## config.mk

```make
export PLATFORM = asap7
export DESIGN_NAME = cache_req_arbiter
export DESIGN_NICKNAME = d
export VERILOG_FILES = /design/src/rtl/cache_arb_pkg.sv /design/src/rtl/rr_pick.sv /design/src/rtl/cache_req_arbiter.sv
export SDC_FILE = /design/constraint.sdc
export NUM_CORES = 1
export LEC_CHECK = 0
export BUFFER_PORTS_ARGS = -buffer_cell BUFx2_ASAP7_75t_R
export CAP_MARGIN = 20
export CORE_MARGIN = 1
export CORE_UTILIZATION = 30
export CORNER = WC
export DETAILED_ROUTE_END_ITERATION = 16
export MAX_ROUTING_LAYER = M5
export RECOVER_POWER = 25
export SKIP_LAST_GASP = 1
export SLEW_MARGIN = 20
export SYNTH_ARGS = -nofsm -noshare
export SYNTH_HDL_FRONTEND = slang
export SYNTH_SLANG_ARGS = --single-unit
```

## constraint.sdc

```tcl
# times in ps, capacitances in fF
create_clock -name CLK -period 1000 [get_ports CLK]
set_input_delay 100 -clock CLK [delete_from_list [all_inputs] [get_ports CLK]]
set_output_delay 100 -clock CLK [all_outputs]
set_load 2 [all_outputs]
```

## src/rtl/cache_arb_pkg.sv

```systemverilog
// ---------------------------------------------------------------------------
// cache_arb_pkg : shared types and default widths for cache_req_arbiter
// Rev 1.0 : initial release
// ---------------------------------------------------------------------------
`default_nettype none

package cache_arb_pkg;

  localparam int ADDR_W_DEF = 24;
  localparam int DATA_W_DEF = 8;

  typedef enum logic [1:0] {
    IDLE  = 2'd0,
    ISSUE = 2'd1,
    WAIT  = 2'd2,
    RESP  = 2'd3
  } arb_state_t;

  // One requester's payload at the default cache port widths.
  typedef struct packed {
    logic                  rw;
    logic [ADDR_W_DEF-1:0] addr;
    logic [DATA_W_DEF-1:0] wdata;
  } req_t;

endpackage

`default_nettype wire

```

## src/rtl/rr_pick.sv

```systemverilog
// ---------------------------------------------------------------------------
// rr_pick : combinational round-robin selector, first valid at/after ptr
// Rev 1.0 : initial release
// ---------------------------------------------------------------------------
`default_nettype none

module rr_pick #(
  parameter int N  = 2,
  parameter int IW = 1
) (
  input  logic [N-1:0]  valid,
  input  logic [IW-1:0] ptr,
  output logic [N-1:0]  grant,
  output logic [IW-1:0] idx,
  output logic          any
);

  always_comb begin
    int j;
    grant = '0;
    idx   = '0;
    any   = 1'b0;
    j     = 0;
    for (int k = 0; k < N; k++) begin
      j = int'(ptr) + k;
      if (j >= N) j = j - N;
      if (!any && valid[j]) begin
        grant[j] = 1'b1;
        idx      = IW'(j);
        any      = 1'b1;
      end
    end
  end

endmodule

`default_nettype wire

```

## src/rtl/cache_req_arbiter.sv

```systemverilog
// ---------------------------------------------------------------------------
// cache_req_arbiter : round-robin share of one cache controller port, one
// transaction in flight. Optional WAIT timeout via CACHE_ARB_TIMEOUT_EN.
// Rev 1.0 : initial release
// ---------------------------------------------------------------------------
`default_nettype none

module cache_req_arbiter
  import cache_arb_pkg::*;
#(
  parameter int N_REQ       = 2,
  parameter int ADDR_W      = ADDR_W_DEF,
  parameter int DATA_W      = DATA_W_DEF,
  parameter int TIMEOUT_CYC = 64
) (
  input  logic                      CLK,
  input  logic                      RST,
  input  logic [N_REQ-1:0]          req_valid,
  input  logic [N_REQ-1:0]          req_rw,
  input  logic [N_REQ*ADDR_W-1:0]   req_addr,
  input  logic [N_REQ*DATA_W-1:0]   req_wdata,
  output logic [N_REQ-1:0]          req_ready,
  output logic [N_REQ-1:0]          rsp_valid,
  output logic [DATA_W-1:0]         rsp_rdata,
  output logic                      rsp_err,
  output logic                      Ejecute,
  output logic                      Lectura_Escritura,
  output logic [ADDR_W-1:0]         Direccion,
  output logic [DATA_W-1:0]         Dato_Entrada,
  input  logic                      Dato_Listo,
  input  logic [DATA_W-1:0]         Dato_Salida
);

  localparam int IW = (N_REQ > 1) ? $clog2(N_REQ) : 1;

  arb_state_t       state;
  logic [IW-1:0]    ptr;
  logic [N_REQ-1:0] gsel;
  logic [N_REQ-1:0] pick_grant;
  logic [IW-1:0]    pick_idx;
  logic             pick_any;
  logic [IW-1:0]    ptr_next;
  logic             tmo_hit;

  rr_pick #(
    .N  (N_REQ),
    .IW (IW)
  ) u_pick (
    .valid (req_valid),
    .ptr   (ptr),
    .grant (pick_grant),
    .idx   (pick_idx),
    .any   (pick_any)
  );

  assign ptr_next = (pick_idx == IW'(N_REQ - 1)) ? '0 : pick_idx + IW'(1);

`ifdef CACHE_ARB_TIMEOUT_EN
  localparam int TW = $clog2(TIMEOUT_CYC + 1);

  logic [TW-1:0] tmo_cnt;

  // Counts completed WAIT cycles; hits on the last allowed one.
  always_ff @(posedge CLK) begin
    if (RST) begin
      tmo_cnt <= '0;
    end else if (state == ISSUE) begin
      tmo_cnt <= '0;
    end else if (state == WAIT) begin
      tmo_cnt <= tmo_cnt + TW'(1);
    end
  end

  assign tmo_hit = (state == WAIT) && (tmo_cnt == TW'(TIMEOUT_CYC - 1));
`else
  // No timeout: WAIT is left only on Dato_Listo, so this is constant false.
  assign tmo_hit = (TIMEOUT_CYC < 0);
`endif

  always_ff @(posedge CLK) begin
    if (RST) begin
      state             <= IDLE;
      ptr               <= '0;
      gsel              <= '0;
      req_ready         <= '0;
      rsp_valid         <= '0;
      rsp_rdata         <= '0;
      rsp_err           <= 1'b0;
      Ejecute           <= 1'b0;
      Lectura_Escritura <= 1'b0;
      Direccion         <= '0;
      Dato_Entrada      <= '0;
    end else begin
      req_ready <= '0;
      rsp_valid <= '0;
      Ejecute   <= 1'b0;
      case (state)
        IDLE: begin
          if (pick_any) begin
            req_ready         <= pick_grant;
            gsel              <= pick_grant;
            Lectura_Escritura <= req_rw[pick_idx];
            Direccion         <= req_addr[pick_idx*ADDR_W +: ADDR_W];
            Dato_Entrada      <= req_wdata[pick_idx*DATA_W +: DATA_W];
            ptr               <= ptr_next;
            state             <= ISSUE;
          end
        end
        ISSUE: begin
          Ejecute <= 1'b1;
          state   <= WAIT;
        end
        WAIT: begin
          // A completion on the expiry cycle takes priority over the timeout.
          if (Dato_Listo) begin
            rsp_valid <= gsel;
            rsp_rdata <= Lectura_Escritura ? Dato_Salida : '0;
            rsp_err   <= 1'b0;
            state     <= RESP;
          end else if (tmo_hit) begin
            rsp_valid <= gsel;
            rsp_rdata <= '0;
            rsp_err   <= 1'b1;
            state     <= RESP;
          end
        end
        RESP: begin
          rsp_rdata         <= '0;
          rsp_err           <= 1'b0;
          Lectura_Escritura <= 1'b0;
          Direccion         <= '0;
          Dato_Entrada      <= '0;
          state             <= IDLE;
        end
        default: state <= IDLE;
      endcase
    end
  end

endmodule

`default_nettype wire

```

=== After elaboration in Yosys (flattened, before gate mapping) ===
Index checks and enable logic that the tools add are counted.

* Output and inout port bits: 47
* Register bits: 52

* Reduce and logical (&&, ||, !) cells: 13
* Shift operators: 2
* $lt $le $gt $ge: 7
* Bitwise logic cells: 5
* Equality and inequality tests: 5
* Multipliers: 1
* Muxes and demuxes: 36
* Add/sub/neg operators: 4

{| class="wikitable"
|+ Operator list
! cell !! number
|-
| >= comparator 32 x 1 -> 1 bit (second input constant) || 2
|-
| < comparator 32 x 3 -> 1 bit (second input constant) || 2
|-
| two-way mux 32 bit || 2
|-
| case mux 24 bit (2 select lines) || 1
|-
| variable part select 48 x 7 -> 24 bit || 1
|-
| >= comparator 32 x 3 -> 1 bit (second input constant) || 1
|-
| case mux 8 bit (2 select lines) || 2
|-
| subtractor 32 x 3 -> 32 bit (second input constant) || 1
|-
| two-way mux 24 bit || 1
|-
| two-way mux 8 bit || 3
|-
| two-way mux 1 bit || 18
|-
| variable part select 16 x 5 -> 8 bit || 1
|-
| two-way mux 2 bit || 4
|-
| case mux 2 bit (4 select lines) || 1
|-
| AND reduction 2 bit || 4
|-
| OR reduction 3 bit || 2
|-
| equality test 2 bit (second input constant) || 2
|-
| inequality test 2 bit (second input constant) || 2
|-
| inverter 1 bit || 4
|-
| case mux 1 bit (2 select lines) || 2
|-
| nonzero test 2 bit || 2
|-
| logical AND 1 bit || 3
|-
| multiplier 1 x 2 -> 3 bit (second input constant) || 1
|-
| subtractor 1 x 2 -> 3 bit (second input constant) || 1
|-
| other kinds (9) || 10
|}

=== Logic depth before layout (Yosys ltp) ===
Gate-level depths: netlist of the first run.

* Depth after elaboration: 13
* Depth in mapped cells: 7
* Gate-level depth less buffers: 4

=== Hierarchy ===
From an unflattened synthesis of the first run, not the netlist that was laid out.

* Cells, all modules: 349
* Area, all modules: 40.124 um^2

{| class="wikitable"
|+ Modules (own cells, without submodules)
! module !! area each (um^2) !! times used !! cells each !! seq. area each (um^2)
|-
| cache_req_arbiter || 39.658 || 1 || 344 || 14.872
|-
| rr_pick || 0.467 || 1 || 5 || 0.000
|}

=== Least setup slack after synthesis of the first run ===
No wires, ideal clock.

* Path kind: flip-flop to flip-flop
* From: register state[0]
* To: register Dato_Entrada[0]
* Path buffers: 2
* Setup slack: 630.6 ps
* Arrival: 342.1 ps
* Stages on the path, launching flop included: 7
* Path through: DFFHQNx1 > OA211x2 > INVx2 > OA211x2 > BUFx6f > AO32x1 > BUFx3

* Longest elaborated chain between the ends: 3
* Elaborated cells between the ends (all ways): 6

{| class="wikitable"
|+ Ends and longest elaborated chain
! element !! RTL line !! RTL
|-
| start: declaration || cache_req_arbiter.sv:36 || <nowiki>arb_state_t state;</nowiki>
|-
| start signal: assignment || cache_req_arbiter.sv:82 || <nowiki>state <= IDLE;</nowiki>
|-
| start signal: assignment || cache_req_arbiter.sv:106 || <nowiki>state <= ISSUE;</nowiki>
|-
| start signal: assignment || cache_req_arbiter.sv:111 || <nowiki>state <= WAIT;</nowiki>
|-
| equality test 2 bit or logical NOT 2 bit (tied branches) || cache_req_arbiter.sv:97 || <nowiki>case (state)</nowiki>
|-
| nonzero test 2 bit (no source line) or inequality test 2 bit (tied branches) || -- ||
|-
| AND reduction 2 bit (no source line) || -- ||
|-
| end signal: assignment || cache_req_arbiter.sv:104 || <nowiki>Dato_Entrada <= req_wdata[pick_idx*DATA_W +: DATA_W];</nowiki>
|-
| end: declaration || cache_req_arbiter.sv:29 || <nowiki>output logic [DATA_W-1:0] Dato_Entrada,</nowiki>
|}

Parallel ways exist; a longest one is shown, timed or not.
A chain may end at the register's enable or synchronous reset.

=== Worst setup path after layout of the first run ===
* From: register state[1]
* To: register Direccion[19]

* Longest elaborated chain between the ends: 3
* Elaborated cells between the ends (all ways): 6

{| class="wikitable"
|+ Ends and longest elaborated chain
! element !! RTL line !! RTL
|-
| equality test 2 bit or logical NOT 2 bit (tied branches) || cache_req_arbiter.sv:97 ||
|-
| nonzero test 2 bit (no source line) or inequality test 2 bit (tied branches) || -- ||
|-
| AND reduction 2 bit (no source line) || -- ||
|-
| end signal: assignment || cache_req_arbiter.sv:103 || <nowiki>Direccion <= req_addr[pick_idx*ADDR_W +: ADDR_W];</nowiki>
|-
| end: declaration || cache_req_arbiter.sv:28 || <nowiki>output logic [ADDR_W-1:0] Direccion,</nowiki>
|}

Parallel ways exist; a longest one is shown, timed or not.

==> impl_results.md, run 1 <==
* Syn Inst Count at 301
* Tcrit/Tclk final at 49.8%
* Die width at 13.0 um
* GR Util All Layers at 7.67%
* Seq cells post-synth at 51
* Hold slack at 32.8 ps
* Num CTS Buffers at 5
* GP Congestion at 0.543
* DRC viols at 0
* CTS max path bufs at 2
* Worst-path clk slew at 45 ps
* Post-Syn Nets at 380
* Leakage at 523 nW
* Root Driver: BUFx4
* Worst endpoint required time at 1061 ps
* Worst r2r src: state[1]$_SDFFE_PP0P_
* Hold endpoint: gsel[1]$_SDFFE_PP0P_
* First-pass DRT Iterations at 3
* Worst Path Arrival at 559 ps
* First-pass GRT wire length at 1270 um
* Post-synth top area share at 40.8%
* WL/cell at 1.78 um
* Worst hold start: RST
* Slew HR at 41.8%
* Post-Place Worst Slack at 485 ps
* Crit. End Element: flip-flop
* Tmin final at 498 ps
* Number of global-route vias before repair at 2,816
* Largest area contributor in the netlist: DFFHQNx1
* Cell row count at 40
* Fin util at 37.3%
* Hold Buf Count CTS at 0
* Largest cells by area after synthesis: DFFHQNx1 (41%), AO32x1 (11%), OA21x2 (9.8%), AO21x1 (8.6%), BUFx3 (7.2%)
* Post-CTS Setup Bufs at 0
* Placed cell areas at 43.0 sq um
* Fmax at 2010 MHz
* Nets@finish at 457
* Final instance area at 44.1 sq um
* Setup Viol. Count Final at 0
* H-tree levels at 2
* Diodes inserted at 0
* Final Skew at 7.67 ps
* Result of the run: finished, final reports clean
* Vias at 2,788
* IO Port Bufs at 124
* P per Cell Area at 2640 nW/um^2
* Worst-Margin Slew at 186 ps
* Netlist cell types at 23
* Clock Latency Late Sink at 85 ps
* Post-CTS Resized at 0
* Synthesized area per cell at 0.121 sq um
* Hold violation total from the final report at 0
* TritonCTS clock tree: done
* Drt total wl at 815 um
* Core Area at 118 sq um
* Reg2Reg Depth at 4
* Sequential share of the synthesized area at 40.8%
* Starting DRC count in detailed routing at 40
* Worst-path fanout max at 38
* Setup TNS Final at 0 ps
* Clock sink count at 51
* Die Area at 170 sq um
* Antenna viol nets, final at 0
* HPWL Detailed at 590 um
* Global route total overflow at 0
* Ports at 126
* Post-Synthesis Cell Area at 36.5 sq um
* Setup ws final at 502 ps
* Type of origin of the critical path: flip-flop
* Initial Utilization at 30.8%
* Max Slew Vio Count at 0
* Worst hold path class: input pin to flip-flop
* Post-Place Cells at 449
* DIE HEIGHT at 13.0 um
* CP Class: flip-flop to flip-flop
* Layout cell share with drive strength beyond 1 at 50.1%
* VDD IR max at 0.986 mV
* Non-Filler Instances at 459
* Worst hold path depth at 2
* Vias per cell at 6.07
* R2r endpoint: Direccion[19]$_SDFFE_PP0P_
* Max-Cap Viols at 0
* R2r setup slk at 502 ps
* Synth Warn # at 1
* Unrepaired setup endpoints after global routing: false
* Largest net degree at the start of global routing at 49
* Total power at 116 uW
* Layout Area Growth over Synthesis at 21.0%
[cells in the mapped netlist (all sizes together)]
cell type  instances
AND3               3
AO22               8
INV               53
AOI21              1
AO32              33
OR2                1
XOR2               1
OR4                1
BUF               57
OA21              35
AO21              36
OA211              3
NAND2              1
AND4               2
NOR2               4
TIELO              1
AND2              10
DFFHQN            51
[state kept, by name, summed over array words and instances, names as in the netlist]
signal and cells:
Dato_Entrada 8, Lectura_Escritura 1, rsp_rdata 8, ptr 1
Ejecute 1, rsp_valid 2, gsel 2, req_ready 2
state 2, Direccion 24
[power by group]
part	internal (mW)	switching, mW	total (mW)
sequential	0.0558	0.00217	0.0581
combinational	0.0174	0.0170	0.0347
clock	0.00855	0.0151	0.0236
total	0.0817	0.0342	0.116
[final cells by class]
| class | instances | area [sq um] |
|---|---|---|
| Clock buffer | 6 | 0.583 |
| Clock inverter | 2 | 0.146 |
| Sequential cell | 51 | 14.9 |
| Timing Repair Buffer | 127 | 9.46 |
| Multi-Input combinational cell | 139 | 14.3 |
| Fill cell | 622 | 74.3 |
| Tap cell | 80 | 2.33 |
| Tie cell | 1 | 0.0437 |
| Inverter | 53 | 2.36 |
[logic make-up after synthesis]
| kind of cell | Yosys count | synth area share [%] |
|---|---|---|
| buffers and inverters | 110 | 19.9 |
| DFF | 51 | 40.8 |
| other | 1 | 0.120 |
| xor gates and xnor gates | 1 | 0.440 |
| and+or+nand+nor | 22 | 5.64 |
| AOI/OAI and AO/OA | 116 | 33.1 |
[layer usage]
metal / wire length, um / global-route usage (%) / part of all wire [%] / vias to the layer above
M7: 0 / - / 0 / -
M6: 0 / - / 0 / 0
M5: 54 / 2.42 / 6.6 / 0
M4: 80 / 2.66 / 9.8 / 69
M3: 348 / 11.2 / 43 / 200
M2: 331 / 12.7 / 41 / 1373
M1: - / - / - / 1146
[placed cells by master (no fill, tap or decap)]
cell type  instances
AND2x4             1
INVx3              2
BUFx6f             1
INVx1             50
OR2x2              1
OR4x2              1
INVx2              3
OA211x2            3
BUFx10             1
OA21x2            35
BUFx4              5
TIELOx1            1
AO21x1            36
NAND2x1            1
AO32x1            33
AND2x2             9
DFFHQNx1          51
BUFx2            126
NOR2x1             4
AOI21x1            1
AND4x2             1
AND3x1             3
AO22x1             8
XOR2x2             1
AND4x1             1
[worst max-delay path by stage]
stage | end | cells after the start | startpoint
final | Direccion[19]$_SDFFE_PP0P_ | 4 | state[1]$_SDFFE_PP0P_
after detailed placement | Dato_Entrada[4]$_SDFFE_PP0P_ | 6 | req_valid[1]
after CTS | Direccion[19]$_SDFFE_PP0P_ | 4 | state[1]$_SDFFE_PP0P_
after global placement | Direccion[14]$_SDFFE_PP0P_ | 6 | req_valid[1]
after floorplan | Dato_Entrada[0]$_SDFFE_PP0P_ | 6 | state[0]$_SDFFE_PP0P_
after global routing | Dato_Entrada[3]$_SDFFE_PP0P_ | 4 | state[1]$_SDFFE_PP0P_
[critical path: stages, from the launching register on]
cell	delay, ps
DFFHQNx1	123
OA211x2	142
INVx2	27
OA211x2	109
AO32x1	68
(Power assumes the default switching activity.)
==> inputs of run 2 (changes only) <==
clock period = 494 ps   (was 1000 ps; I/O delays follow)
==> run 2 against run 1 <==
- utilization barely moved
- die area did not move
- hold slack got worse by 23 ps
- final area barely moved
- sequential share of layout area barely moved
- maximum frequency rose by 19%
- clock power rose by 83%
- via count fell by 0.86%
- count of clock-buffer cells in the layout did not move
- sequential cell count did not move
- highest routed layer unchanged
==> impl_results.md, run 2 (synthesis gave the netlist of run 1 again) <==
* Result of the run: finished, final reports clean
* First-pass DRT Iterations at 2
* Length of routed wiring on M2 at 326 um
* Internal at 165 uW
* Final Skew at 4.13 ps
* Max-Cap Viols at 0
* Setup Viol. Count Final at 0
* HPWL Detailed at 625 um
* Core Area at 118 sq um
* Leakage at 521 nW
* Clk network pwr share at 18.7%
* Initial Utilization at 30.8%
* Antenna viol nets, final at 0
* Crit. End Element: flip-flop
* Fill cell count at 591
* WL/cell at 1.76 um
* Hold violation total from the final report at 0
* Unrepaired setup endpoints after global routing: false
* Global route total overflow at 0
* Sequential power share at 50.3%
* Hold slack at 9.90 ps
* Starting DRC count in detailed routing at 39
* Root Driver: BUFx4
* Sw frac at 28.6%
* IO Port Bufs at 124
* Largest net degree at the start of global routing at 35
* Die Area at 170 sq um
* Clock Latency Late Sink at 82 ps
* M3 WL at 340 um
* First-pass GRT wire length at 1290 um
* Post-CTS Resized at 0
* Ports at 126
* Post-CTS Setup Bufs at 0
* Diodes inserted at 0
* Top reg by flops: Direccion
* Sw power at 66.1 uW
* Fmax at 2400 MHz
* Max Slew Vio Count at 0
* P per Cell Area at 5240 nW/um^2
* Combinational group share of total power at 30.9%
* WL M4 at 80 um
* Setup TNS Final at 0 ps
* DIE HEIGHT at 13.0 um
* Worst endpoint required time at 556 ps
* Max reg flops at 24
* Layout Area Growth over Synthesis at 20.9%
* GR Util All Layers at 7.74%
* GP Congestion at 0.553
* Worst-Margin Slew at 174 ps
* Slew HR at 45.5%
* Most frequent cells in the layout: BUFx2 (131), DFFHQNx1 (51), INVx1 (49)
* Vias at 2,764
* Cell row count at 40
* Nets@finish at 461
* Drt total wl at 810 um
* Type of origin of the critical path: flip-flop
* VDD IR max at 1.86 mV
* Hold Buf Count CTS at 1
* DRC viols at 0
* CP Class: flip-flop to flip-flop
* Commonest non-fill, non-tap cell in the layout: BUFx2
* R2r setup slk at 77 ps
* Number of global-route vias before repair at 2,862
* Num CTS Buffers at 5
* Biggest regs: Direccion x24, Dato_Entrada x8, rsp_rdata x8
* Die width at 13.0 um
* Clock sink count at 51
* Worst hold path class: input pin to flip-flop
* TritonCTS clock tree: done
* Vias per cell at 6.00
* Tmin final at 417 ps
* Worst-path clk slew at 38 ps
* CTS max path bufs at 2
* H-tree levels at 2
* Tcrit/Tclk final at 84.4%
* Worst-path fanout max at 33
* Worst Path Arrival at 479 ps
* Layout cell share with drive strength beyond 1 at 50.7%
[run 2: per-layer routing]
metal	up-vias	GRT usage, %	share of wire [%]
M1	1152	-	-
M2	1357	12.9	40
M3	187	10.9	42
M4	68	3.02	9.9
M5	0	2.60	7.7
M6	0	-	0
M7	-	-	0
[run 2: power by group through the flow]
stage / registers, mW / clock network (mW) / logic [mW]
3_5_place_dp: 0.121 / 0 / 0.0726
4_1_cts: 0.116 / 0.0448 / 0.0729
2_1_floorplan: 0.121 / 0 / 0.0637
5_1_grt: 0.117 / 0.0477 / 0.0766
6_report: 0.116 / 0.0432 / 0.0715
3_3_place_gp: 0.120 / 0 / 0.0723
[run 2: worst paths after layout]
path,end,cells past startpoint,from
max,Direccion[23]$_SDFFE_PP0P_,4,state[0]$_SDFFE_PP0P_
min,gsel[1]$_SDFFE_PP0P_,3,RST
max reg2reg,Direccion[23]$_SDFFE_PP0P_,4,state[0]$_SDFFE_PP0P_
min reg2reg,rsp_valid[1]$_SDFF_PP0_,1,gsel[1]$_SDFFE_PP0P_
[run 2: area by class of cell]
cell class / instances / area, sq um / share of cell area, %
well taps: 80 / 2.33 / 5.29
inverters: 53 / 2.38 / 5.39
flip-flops and latches: 51 / 14.9 / 33.7
clock buffers: 6 / 0.583 / 1.32
repair buffers: 131 / 9.56 / 21.7
tie cells: 1 / 0.0437 / 0.0992
multi-input cells: 139 / 14.3 / 32.5
[run 2: critical path, cell delays in order, from the launching register on]
cell,delay [ps]
DFFHQNx1,85
OA211x2,101
INVx2,22
OA211x2,100
AO32x1,71
[run 2: through the flow]
step | util [%] | instances | instance area, sq um | worst slack, ps | power (mW)
after floorplan | - | 301 | 36.5 | 125 | 0.184
after global placement | 36.7 | 454 | 43.4 | 85.9 | 0.193
after detailed placement | 36.7 | 454 | 43.4 | 79.3 | 0.193
after CTS | 37.2 | 461 | 44.1 | 76.5 | 0.234
after global routing | 37.2 | 461 | 44.1 | 57.6 | 0.241
final | 37.2 | 461 | 44.1 | 77.0 | 0.231
==> inputs of run 3 (changes only) <==
clock period = 400 ps   (was 494 ps; I/O delays follow)
==> run 3 against run 2 <==
- wire length rose by 0.74%
- clock skew up 4.1 ps
- register-to-register slack got worse by 45 ps
- non-clock buffer count rose by 4
- total power rose by 33%
- largest cell class unchanged
- largest power group unchanged
==> impl_results.md, run 3 (synthesis gave the netlist of run 1 again) <==
* CP max stage delay at 105 ps
* CTS max path bufs at 2
* TritonCTS clock tree: done
* Worst hold path class: input pin to flip-flop
* Initial Utilization at 30.8%
* Result of the run: finished, final reports clean
* First-pass GRT wire length at 1290 um
* Hold Buf Count CTS at 2
* Ports at 126
* Tmin final at 368 ps
* Crit-path cells: OA211x2 -> INVx2 -> OA211x2 -> AO32x1
* Clock sink count at 51
* Non-Filler Instances at 466
* Core Area at 118 sq um
* Die width at 13.0 um
* Global route total overflow at 0
* Biggest regs: Direccion x24, Dato_Entrada x8, rsp_rdata x8
* Most frequent CP cell: OA211x2
* M3 WL at 356 um
* GR Util All Layers at 7.78%
* Worst-path fanout max at 33
* Cell row count at 40
* Unrepaired setup endpoints after global routing: false
* Commonest non-fill, non-tap cell in the layout: BUFx2
* Die Area at 170 sq um
* Layout cell share with drive strength beyond 1 at 51.3%
* Number of global-route vias before repair at 2,849
* Crit. End Element: flip-flop
* Top reg by flops: Direccion
* HPWL Detailed at 614 um
* Num CTS Buffers at 5
* H-tree levels at 2
* Length of routed wiring on M2 at 322 um
* Max-Cap Viols at 0
* Final Skew at 8.25 ps
* Slew HR at 50.0%
* CP Class: flip-flop to flip-flop
* Diodes inserted at 0
* Vias at 2,758
* IO Port Bufs at 124
* Multi-input gate area at 14.3 sq um
* Setup Viol. Count Final at 0
* Fmax at 2710 MHz
* GP Congestion at 0.553
* Worst-path clk slew at 46 ps
* Max reg flops at 24
* P per Cell Area at 6860 nW/um^2
* First-pass DRT Iterations at 4
* Layout Area Growth over Synthesis at 23.3%
* WL M4 at 79 um
* Fill cell count at 651
* Fin util at 38.0%
* Setup TNS Final at 0 ps
* Type of origin of the critical path: flip-flop
* VDD IR max at 2.72 mV
* Nets@finish at 465
* Post-CTS Setup Bufs at 0
* Post-Place Cells at 456
* Worst endpoint required time at 461 ps
* Seq. cell area at 14.9 sq um
* Tcrit/Tclk final at 92.1%
* Largest net degree at the start of global routing at 48
* Antenna viol nets, final at 0
* Root Driver: BUFx4
* Hold violation total from the final report at 0
* Max Slew Vio Count at 0
* Most frequent cells in the layout: BUFx2 (130), DFFHQNx1 (51), INVx1 (49)
* Clock Latency Late Sink at 86 ps
* DRC viols at 0
* Starting DRC count in detailed routing at 74
* WL/cell at 1.75 um
* Worst Path Arrival at 429 ps
* Post-CTS Resized at 0
* Worst-Margin Slew at 160 ps
* Worst path slowest cell: OA211x2
* DIE HEIGHT at 13.0 um
* Vias per cell at 5.92
* Leakage at 539 nW
* Drt total wl at 816 um
run 3: cell count changes in the layout (fill, tap and decap cells not counted):
cell,change
BUFx24,+1
BUFx2,-1
BUFx5,+1
BUFx3,+2
BUFx6f,+1
INVx3,+1
run 3: layout make-up:
cell class,instances,share of cell area [%]
flip-flops and latches,51,33.1
tie cells,1,0.0973
clock inverters,1,0.162
multi-input cells,139,31.8
repair buffers,135,22.3
inverters,53,5.29
clock buffers,6,2.11
well taps,80,5.19
run 3: path summary, 6_finish.rpt:
kind | endpoint | slack [ps] | cells after the start | from
worst max-delay path | Direccion[19]$_SDFFE_PP0P_ | 32 | 4 | state[0]$_SDFFE_PP0P_
worst min-delay path | rsp_rdata[4]$_SDFFE_PP0P_ | 5 | 3 | Dato_Salida[4]
worst max register to register | Direccion[19]$_SDFFE_PP0P_ | 32 | 4 | state[0]$_SDFFE_PP0P_
worst min register to register | rsp_valid[1]$_SDFF_PP0_ | 78 | 1 | gsel[1]$_SDFFE_PP0P_
run 3: critical path, delay by kind of cell, from the launching register on:
family	cells	cell delay, ps
AO/OA/AOI/OAI	3	241
flip-flops	1	87
buffers and inverters	1	14
run 3: power by group:
group / leakage (nW) / switching [mW] / internal (mW)
clock network: 19.2 / 0.0369 / 0.0382
logic: 383 / 0.0444 / 0.0451
registers: 137 / 0.00399 / 0.139
total: 539 / 0.0853 / 0.223
run 3: stage by stage:
| stage | hold slack, ps | setup WS [ps] | area [sq um] | power, mW |
|---|---|---|---|---|
| final | 4.52 | 31.6 | 45.0 | 0.309 |
| after global routing | 0.329 | 16.6 | 45.0 | 0.321 |
| after CTS | 3.58 | 31.4 | 44.9 | 0.313 |
| after detailed placement | 68.1 | 38.3 | 43.7 | 0.240 |
| after global placement | 68.8 | 42.6 | 43.7 | 0.239 |
| after floorplan | 31.3 | 30.6 | 36.5 | 0.228 |
run 3: per-layer routing:
| layer | track usage [%] | vias to the layer above | share of wire, % |
|---|---|---|---|
| M3 | 11.3 | 176 | 44 |
| M6 | - | 0 | 0 |
| M4 | 3.35 | 72 | 9.7 |
| M7 | - | - | 0 |
| M5 | 2.42 | 0 | 7.1 |
| M2 | 12.3 | 1349 | 39 |
| M1 | - | 1161 | - |
